$ cat config.mk
export PLATFORM = asap7
export DESIGN_NAME = odd_parity_serial_tx
export DESIGN_NICKNAME = d
export VERILOG_FILES = /design/src/rtl/odd_parity_serial_tx.sv
export SDC_FILE = /design/constraint.sdc
export NUM_CORES = 1
export LEC_CHECK = 0
export ABC_CLOCK_PERIOD_IN_PS = 240
export BUFFER_PORTS_ARGS = -buffer_cell BUFx4_ASAP7_75t_R
export CAP_MARGIN = 40
export CELL_PAD_IN_SITES_DETAIL_PLACEMENT = 2
export CELL_PAD_IN_SITES_GLOBAL_PLACEMENT = 2
export CORE_UTILIZATION = 40
export CORNER = BC
export DETAILED_ROUTE_END_ITERATION = 10
export MAX_ROUTING_LAYER = M5
export PLACE_DENSITY_LB_ADDON = 0.1
export SYNTH_ARGS = -nofsm -noshare
export SYNTH_HDL_FRONTEND = slang
export SYNTH_SLANG_ARGS = --single-unit
export TNS_END_PERCENT = 20
$ cat constraint.sdc
# times in ps, capacitances in fF
create_clock -name clk -period 240 [get_ports clk]
set_input_delay 36 -clock clk [delete_from_list [all_inputs] [get_ports clk]]
set_output_delay 36 -clock clk [all_outputs]
set_load 0.5 [all_outputs]
$ cat src/rtl/odd_parity_serial_tx.sv
// odd_parity_serial_tx: UART-style transmitter sending start, data (LSB first), odd parity and stop bits
module odd_parity_serial_tx #(
   parameter int width     = 8,
   parameter int divider   = 16,
   parameter int stop_bits = 1
) (
   input  logic             clk,
   input  logic             rst_x,
   input  logic [width-1:0] i_data,
   input  logic             i_valid,
   output logic             o_ready,
   output logic             o_tx
);
   localparam int cw = divider > 1 ? $clog2(divider) : 1;
   localparam int bw = width > 2 ? $clog2(width) : 1;
   localparam logic [cw-1:0] cnt_max = cw'(divider - 1);
   localparam logic [bw-1:0] last_bit = bw'(width - 1);
   localparam logic [bw-1:0] last_stop = bw'(stop_bits - 1);
   typedef enum logic [2:0] {IDLE, START, DATA, PARITY, STOP} state_t;
   state_t           state;
   logic [cw-1:0]    cnt;
   logic [bw-1:0]    idx;
   logic [width-1:0] shift;
   logic [width-1:0] next_shift;
   logic             par;
   logic             bit_end;
   assign bit_end    = cnt == cnt_max;
   assign next_shift = shift >> 1;
   assign o_ready    = state == IDLE;
   // frame sequencer; o_tx is registered so the line level for a bit is set at the edge that enters it
   always_ff @(posedge clk or negedge rst_x) begin
      if (!rst_x) begin
         state <= IDLE;
         cnt   <= '0;
         idx   <= '0;
         shift <= '0;
         par   <= 1'b0;
         o_tx  <= 1'b1;
      end else begin
         cnt <= (state == IDLE || bit_end) ? '0 : cnt + cw'(1);
         case (state)
            IDLE: begin
               o_tx <= !i_valid;
               if (i_valid) begin
                  shift <= i_data;
                  par   <= ~^i_data;
                  idx   <= '0;
                  state <= START;
               end
            end
            START: if (bit_end) begin
               state <= DATA;
               o_tx  <= shift[0];
            end
            DATA: if (bit_end) begin
               shift <= next_shift;
               if (idx == last_bit) begin
                  state <= PARITY;
                  o_tx  <= par;
               end else begin
                  idx  <= idx + bw'(1);
                  o_tx <= next_shift[0];
               end
            end
            PARITY: if (bit_end) begin
               state <= STOP;
               idx   <= '0;
               o_tx  <= 1'b1;
            end
            STOP: if (bit_end) begin
               if (idx == last_stop) state <= IDLE;
               else idx <= idx + bw'(1);
            end
            default: begin
               state <= IDLE;
               o_tx  <= 1'b1;
            end
         endcase
      end
   end
endmodule

==> flow_summary.ini, run 1 <==
[global_route]
overflow = 0
grt_first_pass_wirelength_um = 556
grt_max_degree = 21
grt_pass1_vias = 1217
gr-usage-all-layers_pct = 7.40

[clock_network]
clk_pin_slew_ps = 27
cts_root_buf = BUFx2
clock_latency_ps = 35
cts_tree = done
hold_buffers = 0
clock_path_buffers = 2
cts_resized = 0
postCtsSetupBuffers = 0
numCtsBuffers = 3
htreeDepth = 1
cts_sinks = 20

[place]
placed_area_um2 = 21.9
gp_congestion = 0.588
port_buffers = 12
post-dp-hpwl_um = 267

[logic_synthesis]
synth-async-reset-ratio_pct = 100
synthCells = 130
synth-seq-cells = 20
synth.distinct_cells = 34
synth_ff_type = DFFASRHQNx1
syn_avg_cell_area_um2 = 0.147
synth_area_um2 = 19.1
yosysWarnings = 1
synth-seq-area-share_pct = 39.7

[route]
antenna_left = 0
wire_per_inst_um = 1.62
viasPerCell = 5.74
num_vias = 1199
firstDrtPassIters = 3
drtIter0Drc = 23
drc_errors = 0
drt_wl_total_um = 338
wl_m3_um = 175
wl_m2_um = 142
wl_m4_um = 12

[layout]
fill_cells = 306
antenna_cells = 0
nets = 171
syn_to_final_growth_pct = 16.6
drive_gt1_share_pct = 35.8
seqCellArea_um2 = 7.58
multi_input_area_um2 = 10.1
layout.cells.most_common_list = 20 x DFFASRHQNx1, 20 x TIEHIx1, 14 x NAND2x1
finish.instance_area_um2 = 22.3
fin_util_pct = 48.1

[setup_path]
crit_fanout = 12
crit_type = reg2out
end_kind = output pin
cp.required_ps = 204
cp_data_arrival_time_ps = 195
crit_path_start_kind = flip-flop
crit_path_start = state[1]
rr_startpoint = state[1]

[floorplanning]
fp.dieH_um = 8.91
initial_core_util_pct = 41.3
die_w_um = 8.91
fp-row-count = 25
pin_count = 13
dieArea_um2 = 79.4
core_um2 = 46.3

[power]
p_per_area_nw_per_um2 = 28000
total_power_mw = 0.624
peakVddDrop_v = 0.00370
cellLeakagePower_nw = 12.3

[timing]
period_needed_ps = 231
drv_slew = 0
slew_headroom_pct = 75.0
tightest_slew_ps = 80.0
finalSetupTns_ps = 0
hold_violations = 0
setup_viol = 0
rsz0062_at_grt = false
clock.fmax_mhz = 4330
clock_skew_ps = 2.62
period_share_pct = 96.2

[status]
status = finished, final reports clean

[min_path]
hold_class = in2async

[job]
drv_cap = 0
-- power breakdown --
part | switching (mW) | internal, mW
Sequential | 0.0692 | 0.198
Clock | 0.0406 | 0.0358
Combinational | 0.131 | 0.149
Total | 0.241 | 0.382
-- worst paths after layout --
path / depth (start not counted) / slack [ps] / to
worst max register to register: 6 / 45 / o_tx
worst min register to register: 1 / 39 / shift[5]
worst min-delay path: 1 / 2 / idx[0]
worst max-delay path: 4 / 9 / o_ready
max in group asynchronous: 1 / 210 / o_tx
min in group clk: 3 / 29 / shift[7]
-- sequential cells by signal, indices dropped and copies added (netlist names) --
signal,flops
idx,3
shift,8
state,3
par,1
cnt,4
o_tx,1
-- layer usage --
metal | track usage (%) | part of all wire (%) | vias up
M3 | 12.1 | 52 | 20
M5 | 2.03 | 2.4 | 0
M4 | 1.68 | 3.6 | 8
M2 | 11.7 | 42 | 695
M6 | - | 0 | 0
M1 | - | - | 476
M7 | - | 0 | -
-- Yosys cell counts (2+ instances only) --
cell type	count	area share, %
AND2x2	4	1.8
AND3x1	10	4.6
AO21x1	4	1.8
AOI21x1	9	5.5
BUFx2	2	0.76
BUFx4f	2	1.2
BUFx6f	3	2.3
DFFASRHQNx1	20	40
INVx1	11	2.5
NAND2x1	14	6.4
NOR2x1	5	2.3
OA211x2	11	6.7
OA21x2	3	1.6
OAI21x1	4	2.4
OAI22x1	2	1.5
XNOR2x2	8	6.7
-- stage by stage --
stage,hold WS (ps),cells,worst slack (ps)
5_1_grt,1.97,209,2.07
4_1_cts,2.55,209,9.73
6_report,1.95,209,9.17
3_5_place_dp,38.9,205,49.6
3_3_place_gp,38.5,205,48.6
2_1_floorplan,10.2,149,60.0
-- final cells by class --
| class | count | area share [%] |
|---|---|---|
| multi-input combinational | 90 | 45.4 |
| sequential | 20 | 34.0 |
| tap | 50 | 6.54 |
| timing repair buffer | 13 | 5.89 |
| tie | 20 | 3.93 |
| inverter | 12 | 2.42 |
| clock buffer | 4 | 1.77 |
-- worst max-delay path, cell delays in order (launching register included) --
cell and delay [ps]:
DFFASRHQNx1 77, AND2x2 34, NAND2x1 17, INVx2 10, BUFx4 20
-- cells by family (layout without fill, tap and decap cells) --
family / after synthesis / after routing / share of synthesized area (%)
XOR/XNOR: 9 / 9 / 7.56
buffers and inverters: 19 / 29 / 7.10
other: 1 / 20 / 0.229
AO/OA/AOI/OAI: 36 / 36 / 21.8
AND/OR/NAND/NOR: 45 / 45 / 23.6
flip-flops: 20 / 20 / 39.7
Note: power is estimated with default switching activity, not from simulation.
==> inputs of run 2 (changes only) <==
CTS_BUF_LIST = BUFx16f_ASAP7_75t_R   (was default)
CTS_CLUSTER_DIAMETER = 30   (was default)
SLEW_MARGIN = 30   (was default)
==> run 2 against run 1 <==
Effect of this change:
- count of clock-buffer cells in the layout is 1 lower
- final area is 2.8% higher
- worst hold slack better by 12 ps
- via count is 0.25% lower
- sequential power hardly changed
- largest power group unchanged
- combinational power hardly changed
- core utilization is 1.4 points higher
- maximum frequency is 5.6% higher
==> flow_summary.ini, run 2 (synthesized netlist as in run 1, its figures left out) <==
[status]
status = finished, final reports clean

[place]
dp_cells = 205
gp_congestion = 0.588
port_buffers = 12
post-dp-hpwl_um = 267

[floorplanning]
die_w_um = 8.91
pin_count = 13
dieArea_um2 = 79.4
fp.dieH_um = 8.91
initial_core_util_pct = 41.3
fp-row-count = 25
core_um2 = 46.3

[route]
num_vias = 1196
wl_m4_um = 13
highest_layer = M5
wl_m3_um = 175
wl_m2_um = 146
drc_errors = 0
antenna_left = 0
viasPerCell = 5.72
drtIter0Drc = 36
drt_wl_total_um = 342
wire_per_inst_um = 1.64
firstDrtPassIters = 3

[global_route]
overflow = 0
gr-usage-all-layers_pct = 7.45
grt_first_pass_wirelength_um = 565
grt_max_degree = 21
grt_pass1_vias = 1225

[clock_network]
clock_latency_ps = 29
cts_sinks = 20
numCtsBuffers = 3
hold_buffers = 0
cts_root_buf = BUFx16f
cts_resized = 0
clock_path_buffers = 2
clk_pin_slew_ps = 9
cts_tree = done
htreeDepth = 1
postCtsSetupBuffers = 0

[setup_path]
end_kind = output pin
crit_path_start_kind = flip-flop
regToRegSetupSlack_ps = 49
r2r_end = idx[2]
path_buf_inv = 2
crit_type = reg2out
cp.required_ps = 204
rr_worst_depth = 5
cpPeakStageDelay_ps = 72
crit_path_top_delay_cell = DFFASRHQNx1
rr_startpoint = state[1]
crit_fanout = 12
path_cells = AND2x2 -> NAND2x1 -> INVx2 -> BUFx4
cp_data_arrival_time_ps = 183
path_depth = 4
crit_family = flip-flops

[job]
drv_cap = 0

[power]
p_per_area_nw_per_um2 = 31300
switching_share_pct = 35.2
p_int_mw = 0.464
p_clk_share_pct = 23.3
combPwrFrac_pct = 39.2
p_switching_mw = 0.252
cellLeakagePower_nw = 13.0
seqPwrFrac_pct = 37.5
peakVddDrop_v = 0.00561

[layout]
largest_reg_flops = 8
syn_to_final_growth_pct = 19.9
largest_register = shift
nets = 171
layout.cells.most_common_list = 20 x DFFASRHQNx1, 20 x TIEHIx1, 14 x NAND2x1
fill_cells = 303
reg_top3 = shift x8, cnt x4
seqCellArea_um2 = 7.58
antenna_cells = 0
drive_gt1_share_pct = 35.8
multi_input_area_um2 = 10.1
final_cells = 209

[timing]
clock.fmax_mhz = 4580
tightest_slew_ps = 79.2
clock_skew_ps = 1.49
fin_hold_ws_ps = 13.6
period_needed_ps = 219
period_share_pct = 91.0
finalSetupTns_ps = 0
drv_slew = 0
hold_violations = 0
slew_headroom_pct = 75.3
rsz0062_at_grt = false
setup_viol = 0

[min_path]
hold_class = in2async
-- run 2: cell types whose count changed in the layout (fill, tap and decap cells not counted) --
cell / before / now
BUFx16f: 0 / 3
BUFx2: 3 / 0
BUFx8: 1 / 0
INVx2: 1 / 2
-- run 2: worst max path at each step --
| stage | start | to | slack, ps |
|---|---|---|---|
| 6_report | state[1] | o_ready | 21 |
| 5_1_grt | state[1] | o_ready | 14 |
| 4_1_cts | state[1] | o_ready | 20 |
| 3_5_place_dp | state[1] | idx[2] | 50 |
| 3_3_place_gp | state[1] | idx[2] | 49 |
| 2_1_floorplan | state[2] | shift[1] | 60 |
-- run 2: stage by stage --
step	worst slack, ps	instance area (um^2)	utilization (%)	total power, mW
after global routing	14.5	22.9	49.5	0.739
after global placement	48.6	21.9	47.3	0.549
after CTS	20.5	22.9	49.5	0.720
final	21.5	22.9	49.5	0.716
after floorplan	60.0	19.9	-	0.527
after detailed placement	49.6	21.9	47.3	0.553
-- run 2: area by class of cell --
type / count / area share [%]
multi-input combinational: 90 / 44.2
sequential: 20 / 33.1
inverter: 12 / 2.36
clock buffer: 3 / 4.20
timing repair buffer: 13 / 5.73
tie: 20 / 3.82
clock inverter: 1 / 0.255
tap: 50 / 6.37
-- run 2: power groups by stage --
stage	clock network, mW	registers, mW	logic, mW
after global routing	0.172	0.274	0.293
after floorplan	0	0.246	0.281
after CTS	0.168	0.270	0.283
after global placement	0	0.271	0.278
final	0.167	0.269	0.281
after detailed placement	0	0.271	0.282
-- run 2: layer usage --
layer,global-route usage [%],vias up
M7,-,-
M5,1.54,0
M1,-,476
M2,12.3,690
M4,1.68,8
M6,-,0
M3,12.1,22
==> inputs of run 3 (changes only) <==
CELL_PAD_IN_SITES_DETAIL_PLACEMENT = default   (was 2)
CELL_PAD_IN_SITES_GLOBAL_PLACEMENT = default   (was 2)
CORE_UTILIZATION = 59   (was 40)
PLACE_DENSITY = 0.81   (was default)
PLACE_DENSITY_LB_ADDON = default   (was 0.1)
==> run 3 against run 2 <==
Effect of this change:
- largest power group unchanged
- combinational power rose by 3%
- critical path depth unchanged
- count of clock-buffer cells in the layout unchanged
- final cell count is 4.3% lower
==> flow_summary.ini, run 3 (synthesized netlist as in run 1, its figures left out) <==
[route]
drt_wl_total_um = 284
firstDrtPassIters = 4
wl_m3_um = 150
antenna_left = 0
wire_per_inst_um = 1.42
wl_m2_um = 104
drc_errors = 0
highest_layer = M5
drtIter0Drc = 49
wl_m4_um = 22
num_vias = 1192
viasPerCell = 5.96

[layout]
nets = 172
syn_to_final_growth_pct = 18.9
antenna_cells = 0
drive_gt1_share_pct = 36.3
final_cells = 200
largest_reg_flops = 8
fin_util_pct = 74.9
largest_register = shift
finish.instance_area_um2 = 22.7
layout.cells.most_common_list = 20 x DFFASRHQNx1, 20 x TIEHIx1, 14 x NAND2x1
reg_top3 = shift x8, cnt x4

[place]
post-dp-hpwl_um = 224
dp_cells = 196
gp_congestion = 0.518
placed_area_um2 = 21.7
port_buffers = 12
post-place-ws_ps = 51.7

[clock_network]
cts_resized = 0
cts_tree = done
numCtsBuffers = 3
cts_root_buf = BUFx16f
htreeDepth = 1
clock_latency_ps = 29
cts_sinks = 20
postCtsSetupBuffers = 0
clk_pin_slew_ps = 8
clock_path_buffers = 2
hold_buffers = 0

[global_route]
grt_first_pass_wirelength_um = 499
gr-usage-all-layers_pct = 8.52
grt_max_degree = 21
overflow = 0
grt_pass1_vias = 1140

[power]
peakVddDrop_v = 0.0169
total_power_mw = 0.718
p_per_area_nw_per_um2 = 31600
cellLeakagePower_nw = 13.1

[timing]
drv_slew = 0
setup_slack_ps = 37.6
slew_headroom_pct = 80.3
rsz0062_at_grt = false
clock.fmax_mhz = 4940
clock_skew_ps = 1.63
tightest_slew_ps = 63.2
fin_hold_ws_ps = 13.6
setup_viol = 0
period_share_pct = 84.3
finalSetupTns_ps = 0
period_needed_ps = 202
hold_violations = 0

[setup_path]
crit_family = flip-flops
crit_type = reg2out
rr_startpoint = cnt[0]
path_buf_inv = 2
crit_fanout = 8
end_kind = output pin
path_cells = AND2x2 -> NAND2x1 -> INVx2 -> BUFx4
cp_data_arrival_time_ps = 166
r2r_end = shift[7]
crit_path_start_kind = flip-flop
rr_worst_depth = 4
cp.required_ps = 204
cpPeakStageDelay_ps = 61
crit_path_top_delay_cell = DFFASRHQNx1
regToRegSetupSlack_ps = 50

[floorplanning]
initial_core_util_pct = 63.0
dieArea_um2 = 59.1
die_w_um = 7.69
pin_count = 13
core_um2 = 30.3
fp-row-count = 20
fp.dieH_um = 7.69

[job]
drv_cap = 0

[status]
status = finished, final reports clean

[min_path]
hold_class = in2async
run 3: final cells by class:
cell class | count | area [um^2]
timing repair buffer | 14 | 1.40
tap | 40 | 1.17
fill | 141 | 7.63
clock buffer | 3 | 0.962
multi-input combinational | 90 | 10.1
sequential | 20 | 7.58
tie | 20 | 0.875
inverter | 12 | 0.539
clock inverter | 1 | 0.0583
run 3: metal layers:
layer	up-vias	GRT usage [%]
M1	478	-
M7	-	-
M5	0	1.88
M4	10	1.98
M2	653	15.2
M6	0	-
M3	51	12.9
run 3: power by group:
group / switching [mW] / internal (mW) / total, mW
sequential: 0.0639 / 0.200 / 0.264
clock: 0.0495 / 0.115 / 0.165
combinational: 0.137 / 0.152 / 0.289
run 3: worst max path at each step:
stage                        start  endpoint  slack, ps  cells past startpoint
after detailed placement    cnt[0]  shift[7]         52                      4
after CTS                 state[1]   o_ready         37                      4
after floorplan           state[2]  shift[1]         60                      7
after global placement      cnt[0]  shift[7]         54                      4
after global routing      state[1]   o_ready         32                      4
final                     state[1]   o_ready         38                      4
